[src/rtl/seg7_pkg.sv]
// Shared scan states, segment encodings and the hex-to-segment decode table.
// Pure constants and a lookup function; no timing or flow control involved.
package seg7_pkg;

    typedef enum logic [1:0] {
        IDLE  = 2'd0,
        BLANK = 2'd1,
        SHOW  = 2'd2
    } scan_state_e;

    localparam logic [6:0] SEG_OFF = 7'h7F;

    // Active-low {g,f,e,d,c,b,a}; entry 0 is the rightmost element.
    localparam logic [15:0][6:0] HEX_SEG = {
        7'h0E, 7'h06, 7'h21, 7'h46, 7'h03, 7'h08, 7'h10, 7'h00,
        7'h78, 7'h02, 7'h12, 7'h19, 7'h30, 7'h24, 7'h79, 7'h40
    };

    function automatic logic [6:0] hex2seg(input logic [3:0] nib);
        return HEX_SEG[nib];
    endfunction

endpackage

[src/rtl/seg7_scan_ctrl_if.sv]
// Host-side request/data bundle and the display pin bundle of the scan controller.
// The host holds update_req until it sees update_ack; the pins carry no handshake.
interface seg7_scan_ctrl_if #(
    parameter int DIGITS = 8
);
    logic                  en;
    logic [4*DIGITS-1:0]   data;
    logic [DIGITS-1:0]     dp_in;
    logic [DIGITS-1:0]     dig_mask;
    logic                  update_req;
    logic                  update_ack;
    logic [DIGITS-1:0]     an;
    logic [6:0]            seg;
    logic                  dp;
    logic                  frame_done;

    modport master (
        output en, data, dp_in, dig_mask, update_req,
        input  update_ack, an, seg, dp, frame_done
    );

    modport slave (
        input  en, data, dp_in, dig_mask, update_req,
        output update_ack, an, seg, dp, frame_done
    );

endinterface

[src/rtl/seg7_scan_ctrl_tick_gen.sv]
// Slot prescaler: counts enabled cycles 0..PRESCALE-1 and strobes wrap_o on the last one.
// Count visible in the current cycle; held at zero while en_i is low, no backpressure.
module tick_gen #(
    parameter int PRESCALE = 100_000,
    parameter int CW       = $clog2(PRESCALE)
) (
    input  logic          clk,
    input  logic          rst,
    input  logic          en_i,
    output logic [CW-1:0] cnt_o,
    output logic          wrap_o
);

    localparam logic [CW-1:0] LAST = CW'(PRESCALE - 1);

    logic [CW-1:0] cnt_q;
    logic [CW-1:0] cnt_d;

    assign wrap_o = en_i && (cnt_q == LAST);
    assign cnt_o  = cnt_q;

    always_comb begin
        cnt_d = cnt_q + CW'(1);
        if (!en_i || wrap_o) begin
            cnt_d = '0;
        end
    end

    always_ff @(posedge clk or posedge rst) begin
        if (rst) begin
            cnt_q <= '0;
        end else begin
            cnt_q <= cnt_d;
        end
    end

endmodule

[src/rtl/seg7_scan_ctrl.sv]
// Multiplexed common-anode 7-segment scanner with per-slot blanking, digit mask and frame-synchronous shadow load.
// Pins registered one cycle after slot state; update_ack is same-cycle, loads only on frame wrap or while idle.
module seg7_scan_ctrl
    import seg7_pkg::*;
#(
    parameter int DIGITS       = 8,
    parameter int PRESCALE     = 100_000,
    parameter int BLANK_CYCLES = 2_000
) (
    input  logic                   clk,
    input  logic                   rst,
    seg7_scan_ctrl_if.slave        bus
);

    localparam int CW = $clog2(PRESCALE);
    localparam int IW = (DIGITS > 2) ? $clog2(DIGITS) : 1;

    localparam logic [IW-1:0] IDX_LAST  = IW'(DIGITS - 1);
    localparam logic [CW-1:0] BLANK_END = CW'(BLANK_CYCLES);

    logic [CW-1:0]        cnt;
    logic                 slot_wrap;
    logic                 frame_wrap;
    logic                 load;
    scan_state_e          scan_state;

    logic [IW-1:0]        idx_q,      idx_d;
    logic [4*DIGITS-1:0]  sh_data_q;
    logic [DIGITS-1:0]    sh_dp_q;
    logic [DIGITS-1:0]    sh_mask_q;
    logic [DIGITS-1:0]    an_q,       an_d;
    logic [6:0]           seg_q,      seg_d;
    logic                 dp_q,       dp_d;
    logic [3:0]           nib;

    tick_gen #(
        .PRESCALE (PRESCALE),
        .CW       (CW)
    ) u_tick (
        .clk    (clk),
        .rst    (rst),
        .en_i   (bus.en),
        .cnt_o  (cnt),
        .wrap_o (slot_wrap)
    );

    always_comb begin
        scan_state = SHOW;
        if (!bus.en) begin
            scan_state = IDLE;
        end else if (cnt < BLANK_END) begin
            scan_state = BLANK;
        end
    end

    // slot_wrap already implies en, so a disable on the wrap cycle suppresses the frame end.
    assign frame_wrap = slot_wrap && (idx_q == IDX_LAST);
    assign load       = bus.update_req && ((scan_state == IDLE) || frame_wrap);

    assign bus.update_ack = load && !rst;
    assign bus.frame_done = frame_wrap && !rst;

    always_comb begin
        idx_d = idx_q;
        if (scan_state == IDLE || frame_wrap) begin
            idx_d = '0;
        end else if (slot_wrap) begin
            idx_d = idx_q + IW'(1);
        end
    end

    always_comb begin
        an_d  = '1;
        seg_d = SEG_OFF;
        dp_d  = 1'b1;
        nib   = sh_data_q[4*int'(idx_q) +: 4];
        // A masked digit still owns its slot so the refresh rate is independent of the mask.
        if (scan_state == SHOW && sh_mask_q[idx_q]) begin
            an_d[idx_q] = 1'b0;
            seg_d       = hex2seg(nib);
            dp_d        = ~sh_dp_q[idx_q];
        end
    end

    always_ff @(posedge clk or posedge rst) begin
        if (rst) begin
            idx_q     <= '0;
            sh_data_q <= '0;
            sh_dp_q   <= '0;
            sh_mask_q <= '0;
            an_q      <= '1;
            seg_q     <= SEG_OFF;
            dp_q      <= 1'b1;
        end else begin
            idx_q <= idx_d;
            an_q  <= an_d;
            seg_q <= seg_d;
            dp_q  <= dp_d;
            if (load) begin
                sh_data_q <= bus.data;
                sh_dp_q   <= bus.dp_in;
                sh_mask_q <= bus.dig_mask;
            end
        end
    end

    assign bus.an  = an_q;
    assign bus.seg = seg_q;
    assign bus.dp  = dp_q;

endmodule

[src/flat_wrapper.sv]
// flat-port wrapper written by rule: the top's interface ports become plain ports
module seg7_scan_ctrl_flat import seg7_pkg::*;
#(
    parameter int DIGITS       = 8,
    parameter int PRESCALE     = 100_000,
    parameter int BLANK_CYCLES = 2_000
)
  (clk, rst, bus_en, bus_data, bus_dp_in, bus_dig_mask, bus_update_req, bus_update_ack, bus_an, bus_seg, bus_dp, bus_frame_done);
  seg7_scan_ctrl_if #(.DIGITS(DIGITS)) bus_i ();
  input  logic clk;
  input  logic rst;
  input wire logic [$bits(bus_i.en)-1:0] bus_en;
  input wire logic [$bits(bus_i.data)-1:0] bus_data;
  input wire logic [$bits(bus_i.dp_in)-1:0] bus_dp_in;
  input wire logic [$bits(bus_i.dig_mask)-1:0] bus_dig_mask;
  input wire logic [$bits(bus_i.update_req)-1:0] bus_update_req;
  output wire logic [$bits(bus_i.update_ack)-1:0] bus_update_ack;
  output wire logic [$bits(bus_i.an)-1:0] bus_an;
  output wire logic [$bits(bus_i.seg)-1:0] bus_seg;
  output wire logic [$bits(bus_i.dp)-1:0] bus_dp;
  output wire logic [$bits(bus_i.frame_done)-1:0] bus_frame_done;
  assign bus_i.en = bus_en;
  assign bus_i.data = bus_data;
  assign bus_i.dp_in = bus_dp_in;
  assign bus_i.dig_mask = bus_dig_mask;
  assign bus_i.update_req = bus_update_req;
  assign bus_update_ack = bus_i.update_ack;
  assign bus_an = bus_i.an;
  assign bus_seg = bus_i.seg;
  assign bus_dp = bus_i.dp;
  assign bus_frame_done = bus_i.frame_done;
  seg7_scan_ctrl #(.DIGITS(DIGITS), .PRESCALE(PRESCALE), .BLANK_CYCLES(BLANK_CYCLES)) u_core (.clk(clk), .rst(rst), .bus(bus_i));
endmodule
[config.mk]
export PLATFORM = asap7
export DESIGN_NAME = seg7_scan_ctrl_flat
export DESIGN_NICKNAME = d
export VERILOG_FILES = /design/src/rtl/seg7_pkg.sv /design/src/rtl/seg7_scan_ctrl_if.sv /design/src/rtl/seg7_scan_ctrl_tick_gen.sv /design/src/rtl/seg7_scan_ctrl.sv /design/src/flat_wrapper.sv
export SDC_FILE = /design/constraint.sdc
export NUM_CORES = 1
export LEC_CHECK = 0
export BUFFER_PORTS_ARGS = -buffer_cell BUFx2_ASAP7_75t_R
export CAP_MARGIN = 20
export CORE_ASPECT_RATIO = 1.2
export CORE_MARGIN = 1
export CORE_UTILIZATION = 40
export CORNER = BC
export DETAILED_ROUTE_END_ITERATION = 10
export HOLD_SLACK_MARGIN = 15.0
export PLACE_DENSITY = 0.72
export SLEW_MARGIN = 40
export SYNTH_ARGS = -nofsm -noshare
export SYNTH_HDL_FRONTEND = slang
export SYNTH_SLANG_ARGS = --single-unit
[constraint.sdc]
# times in ps, capacitances in fF
create_clock -name clk -period 530 [get_ports clk]
set_input_delay 26.5 -clock clk [delete_from_list [all_inputs] [get_ports clk]]
set_output_delay 26.5 -clock clk [all_outputs]
set_load 5 [all_outputs]
Word-level counts from Yosys, hierarchy flattened
Memory sizes are Yosys's and may differ from the RTL's.
Index checks and enable logic that the tools add are counted.

storage, ports and cells
  register bits = 84
  ROM bits = 112
  input bits = 52
  output and inout bits = 18
  word-level logic and storage cells = 49
  memories = 1

operators by class
  add/subtract/negate cells = 2
  order comparisons = 4
  eq/ne operators = 3
  shift-type cells = 1
  multiplexer cells = 15
  bitwise operators = 2
  reduce and logical (&&, ||, !) cells = 13

memories
  name              words  bits a word  read ports  clocked after Yosys merged registers in  wr ports  line            source
  (name not given)  16     7            1           0                                        0         seg7_pkg.sv:20  return HEX_SEG[nib];

operators by type and width
  operator                                                                              number
  32-bit by 6-bit variable part select with 4-bit output                                1
  17-bit by 1-bit adder with 17-bit output (second input constant)                      1
  17-bit == test (second input constant)                                                1
  17-bit by 11-bit less-than comparator with 1-bit output (second input constant)       1
  17-bit two-way mux                                                                    1
  7-bit two-way mux                                                                     2
  8-bit two-way mux                                                                     1
  8-bit inverter                                                                        1
  1-bit logical AND                                                                     7
  1-bit binary-select mux with 3-bit select                                             2
  3-bit two-way mux                                                                     2
  4-bit by 5-bit less-than comparator with 1-bit output (second input constant)         1
  3-bit by 4-bit less-than comparator with 1-bit output (second input constant)         1
  1-bit two-way mux                                                                     4
  2-bit two-way mux                                                                     2
  3-bit by 1-bit adder with 3-bit output (second input constant)                        1
  1-bit demux with 3-bit select                                                         1
  3-bit == test (second input constant)                                                 1
  3-bit by 1-bit greater-or-equal comparator with 1-bit output (second input constant)  1
  2-bit == test (second input constant)                                                 1
  1-bit zero test                                                                       2
  2-bit zero test                                                                       1
  1-bit logical OR                                                                      2
  2-bit nonzero test                                                                    1
  1-bit inverter                                                                        1

Depth between registers and ports, before layout
Gate-level depths: netlist of run 1.

  word-level depth = 7
  depth in mapped cells = 9
  gate-level depth less buffers = 6

Modules after synthesis
A second synthesis of run 1 with hierarchy kept.

second synthesis, totals
  cell total of the unflattened synthesis = 450
  area total of the unflattened synthesis = 65.843 µm²

by module, submodules not included
  module          times used  cells each  area each (µm²)  seq. area each (µm²)
  seg7_scan_ctrl  1           353         52.415           25.398
  tick_gen        1           97          13.428           6.444

Least setup slack after synthesis of run 1
Ideal clock, no wire load.

  path kind = register -> output
  start point = reg u_core.u_tick.cnt_q[0] (netlist: u_core.u_tick.cnt_o[0])
  end point = out bus_update_ack
  arrival = 235.4 ps
  required time = 503.5 ps
  slack = 268.1 ps
  stages on the path, launching flop included = 8
  path buffers = 2
  cells stage by stage = DFFASRHQNx1 -> OR5x2 -> OR5x1 -> OR4x1 -> AO21x1 -> BUFx6f -> BUFx2 -> NOR2x1

on the way
  longest elaborated chain between the ends = 7
  elaborated cells between the ends (all ways) = 10
  classes of those cells = order compare: 1; eq/ne: 1; mux: 2; reduce/logical: 6

RTL lines
  item                                                     line                           source
  start, declared                                          seg7_scan_ctrl_tick_gen.sv:16  logic [CW-1:0] cnt_q;
  start signal, assigned                                   seg7_scan_ctrl_tick_gen.sv:33  cnt_q <= cnt_d;
  17-bit by 11-bit less-than comparator with 1-bit output  seg7_scan_ctrl.sv:51           end else if (cnt < BLANK_END) begin
  2-bit two-way mux                                        seg7_scan_ctrl.sv:51
  2-bit two-way mux                                        seg7_scan_ctrl.sv:49           if (!bus.en) begin
  2-bit zero test                                          seg7_scan_ctrl.sv:58           assign load = bus.update_req && ((scan_state == IDLE) || frame_wrap);
  1-bit logical OR *                                       seg7_scan_ctrl.sv:58
  1-bit logical AND *                                      seg7_scan_ctrl.sv:58
  1-bit logical AND *                                      seg7_scan_ctrl.sv:60           assign bus.update_ack = load && !rst;
  end, declared                                            flat_wrapper.sv:17             output wire logic [$bits(bus_i.update_ack)-1:0] bus_update_ack;

Mark *: on every way between the ends. The rest lies on a longest branch, timed or not.

Final worst setup path of run 1
  start point = reg u_core.u_tick.cnt_q[0] (netlist: u_core.u_tick.cnt_o[0])
  end point = reg u_core.sh_data_q[29]

on the way
  longest elaborated chain between the ends = 6
  elaborated cells between the ends (all ways) = 9
  classes of those cells = order compare: 1; eq/ne: 1; mux: 2; reduce/logical: 5

RTL lines
  item                                                     line                   source
  17-bit by 11-bit less-than comparator with 1-bit output  seg7_scan_ctrl.sv:51
  2-bit two-way mux                                        seg7_scan_ctrl.sv:51
  2-bit two-way mux                                        seg7_scan_ctrl.sv:49
  2-bit zero test                                          seg7_scan_ctrl.sv:58
  1-bit logical OR *                                       seg7_scan_ctrl.sv:58
  1-bit logical AND *                                      seg7_scan_ctrl.sv:58
  end signal, assigned                                     seg7_scan_ctrl.sv:100  sh_data_q <= bus.data;
  end, declared                                            seg7_scan_ctrl.sv:28   logic [4*DIGITS-1:0] sh_data_q;

Marks and branches as above.
A chain may end at the register's enable or synchronous reset.

==> results of run 1 <==
[worst max-delay path by stage]
stage                                             to  slack [ps]
finish              u_core.sh_data_q[29]$_DFFE_PP0P_         153
global route        u_core.sh_data_q[29]$_DFFE_PP0P_         153
floorplan                 u_core.bus.an[0]$_DFF_PP1_         266
CTS                 u_core.sh_data_q[29]$_DFFE_PP0P_         176
global placement       u_core.sh_dp_q[3]$_DFFE_PP0P_         198
detailed placement  u_core.sh_data_q[29]$_DFFE_PP0P_         192
[cell type report]
type / count / area, µm² / area share
sequential: 84 / 31.8 / 0.369
tie: 84 / 3.67 / 0.0426
multi-input combinational: 284 / 28.3 / 0.329
tap: 102 / 2.97 / 0.0345
inverter: 40 / 1.76 / 0.0205
timing repair buffer: 214 / 15.7 / 0.182
clock buffer: 14 / 1.76 / 0.0205
clock inverter: 2 / 0.160 / 0.00186
[critical path: cells and delay by family (launching register included)]
family | cells | cell delay [ps]
DFF | 1 | 56
and+or+nand+nor | 4 | 134
buffers and inverters | 2 | 57
AOI/OAI and AO/OA | 2 | 74
[through the flow]
step	cells	setup WS (ps)
after floorplan	517	266
after global placement	666	198
after detailed placement	666	192
after CTS	814	176
after global routing	824	153
final	824	153
[registers in the layout, summed over array words and instances, names as in the netlist]
register and cells:
u_core.bus.seg 7, u_core.sh_mask_q 8, u_core.idx_q 3, u_core.sh_dp_q 8, u_core.sh_data_q 32, u_core.u_tick.cnt_o 17, u_core.bus.dp 1, u_core.bus.an 8
[synthesized netlist by cell type (all sizes together) (2+ instances only)]
cell type / n
AO221: 8
OAI21: 5
AO21: 10
OA21: 50
BUF: 25
OA211: 22
DFFASRHQN: 84
AND4: 4
NAND2: 89
AND2: 19
AOI21: 4
OR2: 11
NAND3: 2
XOR2: 3
AND3: 16
NOR2: 3
OR4: 6
INV: 40
OR5: 2
OR3: 22
[repair_timing]
action                     CTS  global route
hold buffers               132            10
setup endpoints to repair    0             0
hold endpoints to repair    54            10
[routing by layer]
metal | GRT usage | vias to the layer above
M7 | 0 | -
M6 | 0 | 0
M5 | 0.0270 | 0
M4 | 0.0206 | 52
M3 | 0.162 | 237
M2 | 0.155 | 2648
M1 | - | 1942
[kinds of logic after synthesis]
logic type | synth area share
adder cells (fa/ha/maj) | 0.00203
other | 0.000678
AND/OR/NAND/NOR | 0.241
XOR/XNOR | 0.00745
AO/OA/AOI/OAI | 0.188
buffers and inverters | 0.0675
flip-flops | 0.493
[power groups by stage]
stage                     Sequential (mW)  Combinational [mW]  Clock, mW
final                               0.228               0.130      0.165
after global routing                0.229               0.136      0.174
after CTS                           0.228               0.127      0.167
after detailed placement            0.233              0.0983          0
after global placement              0.233              0.0968          0
after floorplan                     0.232              0.0870          0
==> flow_summary_export.csv, run 1 <==
group,metric,value,unit
status,status,"finished, final reports clean",
critical_path,cp.required,564,ps
sta,timing.final.crit_share,0.710,
power,p_int,0.372,mW
critical_path,arrival,411,ps
die,initial_core_util,0.406,
global_routing,grtUsageTotal,0.0747,
logic_synthesis,avgSynthCellArea,0.149,µm²
cells_and_area,mostFrequentLayoutCells,"BUFx2 (213), NAND2x1 (89), DFFASRHQNx1 (84), TIEHIx1 (84), OA21x2 (50)",
die,dieHeight,15.9,µm
sta,whs,16.4,ps
cells_and_area,postLayoutCoreUtil,0.542,
power,powerDensity,6070,nW/µm²
power,p_total,0.523,mW
logic_synthesis,synth_cell_types,33,
cells_and_area,layout.nets,769,
cells_and_area,final_area,86.2,µm²
drt,drt_iter0_drc,204,
power,clkPwrFrac,0.316,
cells_and_area,syn2layout_area_growth,33.5,%
cells_and_area,fillers,829,
drt,wl_m4,75,µm
critical_path,max_stage_delay,56,ps
die,die_area,216,µm²
global_routing,grt_overflow_total,0,
die,core-area,159,µm²
drt,via_per_inst,5.92,
clock_network,cts_root_buf,"BUFx4",
place,placed_area,73.9,µm²
logic_synthesis,synth.area.top_cells,"DFFASRHQNx1 (49%), NAND2x1 (12%), OA21x2 (7.9%)",
power,p_leak,44.1,nW
power,p_seq_frac,0.436,
logic_synthesis,syn_inst,434,
logic_synthesis,yosysTopAreaCell,"DFFASRHQNx1",
drt,wl_m3,666,µm
power,swShare,0.288,
sta,fmax,2660,MHz
global_routing,grt_max_degree,61,
sta,period_minus_slack,377,ps
critical_path,end_kind,"flip-flop",
clock_network,post-cts-setup-buffer-count,0,
global_routing,grt_first_pass_wirelength,2.09,mm
cells_and_area,drive_gt1_frac,0.475,
clock_network,clockBufferDepth,2,
cells_and_area,layout_commonest_cell,"BUFx2",
drt,first_pass_iters,4,
worst_hold_path,min_path_type,"input port to asynchronous set/reset pin",
critical_path,rrSetupSlack,153,ps
logic_synthesis,ys.warnings.count,1,
power,switchingPower,0.151,mW
logic_synthesis,async_reset_ff_frac,1.00,
sta,timing.slew.headroom,0.458,
logic_synthesis,yosys_register_bits,84,
critical_path,path_cells,"OR5x2, OR5x1, OR4x1, AO21x2, BUFx6f, NAND2x1, OA21x2, BUFx2",
sta,grt_setup_unrepaired,"false",
drt,highest_layer,"M5",
critical_path,path_class,"flip-flop to flip-flop",
sta,tightestPinTransition,173,ps
drt,m2Wirelength,466,µm
power,ir_worst_vdd,1.87,mV
clock_network,clkSinkCount,84,
global_routing,grt_pass1_vias,4768,
clock_network,cts.reportedPaths.clkPinSlew,19,ps
critical_path,r2r_start,"u_core.u_tick.cnt_o[0]$_DFF_PP0_",
sta,slew_violations,0,
clock_network,cts_resized,0,
critical_path,cp-start-kind,"flip-flop",
job,cap_violations,0,
power,p_comb_frac,0.248,
sta,clock_skew,3.33,ps
drt,ant_nets,0,
critical_path,startpoint,"u_core.u_tick.cnt_o[0]$_DFF_PP0_",
sta,hold_viol_final,0,
clock_network,cts_tree,"built",
clock_network,cts_inserted_buffers,9,
sta,setup_viol,0,
critical_path,reg2reg_to,"u_core.sh_data_q[29]$_DFFE_PP0P_",
drt,dr_total_vias,4879,
sta,fin_setup_tns,0,ps
logic_synthesis,synthFlopType,"DFFASRHQNx1",
drt,routed_wl,1.26,mm
critical_path,cp_slowest_cell,"DFFASRHQNx1",
critical_path,r2r.worst_path.cells,8,
die,die_w,13.6,µm
logic_synthesis,syn-cell-area,64.6,µm²
die,ioPinCount,70,
drt,wl_per_cell,1.53,µm
die,rows,51,
drt,drc,0,
place,place_hpwl,864,µm
logic_synthesis,ys_seq_area_frac,0.493,
place,gp_congestion,0.544,
place,io_buffers,69,
clock_network,h-tree-depth,3,
cells_and_area,diodes,0,
clock_network,clk_latency,48,ps
critical_path,crit_fanout,60,
logic_synthesis,synth_top_cell_area_share,0.493,
Note: power is estimated with default switching activity, not from simulation.
==> inputs of run 2 (changes only) <==
- PLACE_DENSITY: 0.72 -> 0.74
- clock period: 530 -> 343 ps (I/O delays scaled with it)
==> run 2 against run 1 <==
Die area stayed put. Largest power group unchanged. Combinational power increased by 62%. Cell count is 2.5% higher. Clock skew rose by 0.29 ps. Hold slack improved by 0.13 ps. Register-to-register slack got worse by 110 ps. Sequential power up 55%. Wire length is 7.2% higher. Total power grew 58%. Via count increased by 3.3%. Sequential share of layout area shrank 0.76 points.
==> flow_summary_export.csv, run 2 (same netlist as run 1, synthesis figures left out) <==
group,metric,value,unit
cells_and_area,final_cells,845,
cells_and_area,regArea,31.8,µm²
power,p_int,0.585,mW
sta,clock_skew,3.61,ps
place,gp_congestion,0.550,
drt,via_per_inst,5.97,
clock_network,clk_latency,48,ps
clock_network,clockBufferDepth,2,
clock_network,h-tree-depth,3,
sta,timing.final.crit_share,0.891,
sta,whs,16.5,ps
cells_and_area,drive_gt1_frac,0.490,
clock_network,cts_inserted_buffers,9,
place,dp_slack,61.8,ps
global_routing,grt_max_degree,44,
clock_network,cts_root_buf,"BUFx4",
sta,fin_ws,37.4,ps
critical_path,cp.required,326,ps
drt,drt_iter0_drc,170,
place,dp_cells,674,
die,die_area,216,µm²
power,swShare,0.290,
cells_and_area,top_register,"u_core.sh_data_q",
sta,grt_setup_unrepaired,"false",
critical_path,end_kind,"output pin",
job,cap_violations,0,
sta,fin_setup_tns,0,ps
cells_and_area,final_area,88.0,µm²
sta,period_minus_slack,306,ps
sta,timing.slew.headroom,0.456,
critical_path,crit_fanout,14,
drt,dr_total_vias,5041,
sta,tightestPinTransition,174,ps
clock_network,cts.reportedPaths.clkPinSlew,19,ps
global_routing,grt_first_pass_wirelength,2.20,mm
die,dieHeight,15.9,µm
clock_network,clkSinkCount,84,
cells_and_area,diodes,0,
clock_network,cts_tree,"built",
cells_and_area,layout_commonest_cell,"BUFx2",
status,status,"finished, final reports clean",
cells_and_area,largest_reg_flops,32,
power,powerDensity,9370,nW/µm²
drt,wl_per_cell,1.60,µm
clock_network,post-cts-setup-buffer-count,0,
worst_hold_path,min_path_type,"input port to flip-flop",
global_routing,grt_overflow_total,0,
sta,setup_viol,0,
critical_path,path_class,"flip-flop to output pin",
drt,routed_wl,1.35,mm
power,p_seq_frac,0.429,
power,p_leak,46.0,nW
drt,first_pass_iters,4,
cells_and_area,fillers,772,
place,place_hpwl,911,µm
sta,hold_viol_final,0,
critical_path,arrival,288,ps
die,core-area,159,µm²
place,placed_area,74.8,µm²
power,p_total,0.824,mW
power,ir_worst_vdd,3.47,mV
sta,fmax,3270,MHz
critical_path,rrSetupSlack,41,ps
sta,slew_violations,0,
die,initial_core_util,0.406,
cells_and_area,multi_input_area,28.3,µm²
place,io_buffers,69,
global_routing,grtUsageTotal,0.0799,
power,switchingPower,0.239,mW
power,p_comb_frac,0.256,
critical_path,cp-start-kind,"flip-flop",
die,ioPinCount,70,
cells_and_area,postLayoutCoreUtil,0.553,
die,rows,51,
cells_and_area,mostFrequentLayoutCells,"BUFx2 (225), NAND2x1 (89), DFFASRHQNx1 (84), TIEHIx1 (84), OA21x2 (50)",
drt,drc,0,
power,clkPwrFrac,0.315,
cells_and_area,layout.nets,790,
global_routing,grt_pass1_vias,4902,
cells_and_area,syn2layout_area_growth,36.3,%
drt,ant_nets,0,
die,die_w,13.6,µm
==> run 2: cell types whose count changed in the layout (fill, tap and decap cells not counted), sizes merged <==
cell	before	now
BUF	228	249
==> run 2: layer usage <==
layer	wire length, µm	share of wire	vias to the layer above	track usage
M5	50	0.037	0	0.0264
M2	469	0.35	2764	0.166
M7	0	0	-	0
M6	0	0	0	0
M3	725	0.54	250	0.174
M1	-	-	1984	-
M4	106	0.078	43	0.0224
==> run 2: final timing paths <==
kind,start,end,depth (start not counted)
max,u_core.u_tick.cnt_o[0]$_DFF_PP0_,bus_update_ack,6
min,bus_en,u_core.u_tick.cnt_o[4]$_DFF_PP0_,4
max reg2reg,u_core.u_tick.cnt_o[0]$_DFF_PP0_,u_core.sh_mask_q[2]$_DFFE_PP0P_,8
min reg2reg,u_core.u_tick.cnt_o[9]$_DFF_PP0_,u_core.u_tick.cnt_o[9]$_DFF_PP0_,2
max in group asynchronous,rst,u_core.u_tick.cnt_o[1]$_DFF_PP0_,4
min in group asynchronous,rst,u_core.sh_data_q[1]$_DFFE_PP0P_,3
==> run 2: cell type report <==
class                           count  share of cell area
Clock inverter                      2             0.00182
Clock buffer                       14              0.0205
Inverter                           40              0.0200
Tie cell                           84              0.0417
Multi-Input combinational cell    284               0.322
Sequential cell                    84               0.362
Timing Repair Buffer              235               0.198
Tap cell                          102              0.0338
==> run 2: power groups by stage <==
stage	Sequential, mW	Combinational (mW)	Clock (mW)
floorplan	0.359	0.134	0
CTS	0.353	0.204	0.262
global placement	0.361	0.151	0
finish	0.354	0.211	0.260
detailed placement	0.361	0.153	0
global route	0.355	0.221	0.273
==> run 2: worst max-delay path, stage by stage (launching register included) <==
cell	delay, ps
DFFASRHQNx1	56
OR5x2	48
OR5x1	36
OR4x1	27
AO21x2	36
NOR2x1	14
BUFx2	22
==> run 2: what timing repair did <==
| action | in CTS | in global routing |
|---|---|---|
| setup endpoints to repair | 0 | 0 |
| gates resized for setup | 0 | 0 |
| hold endpoints to repair | 79 | 22 |
| hold buffers | 141 | 14 |
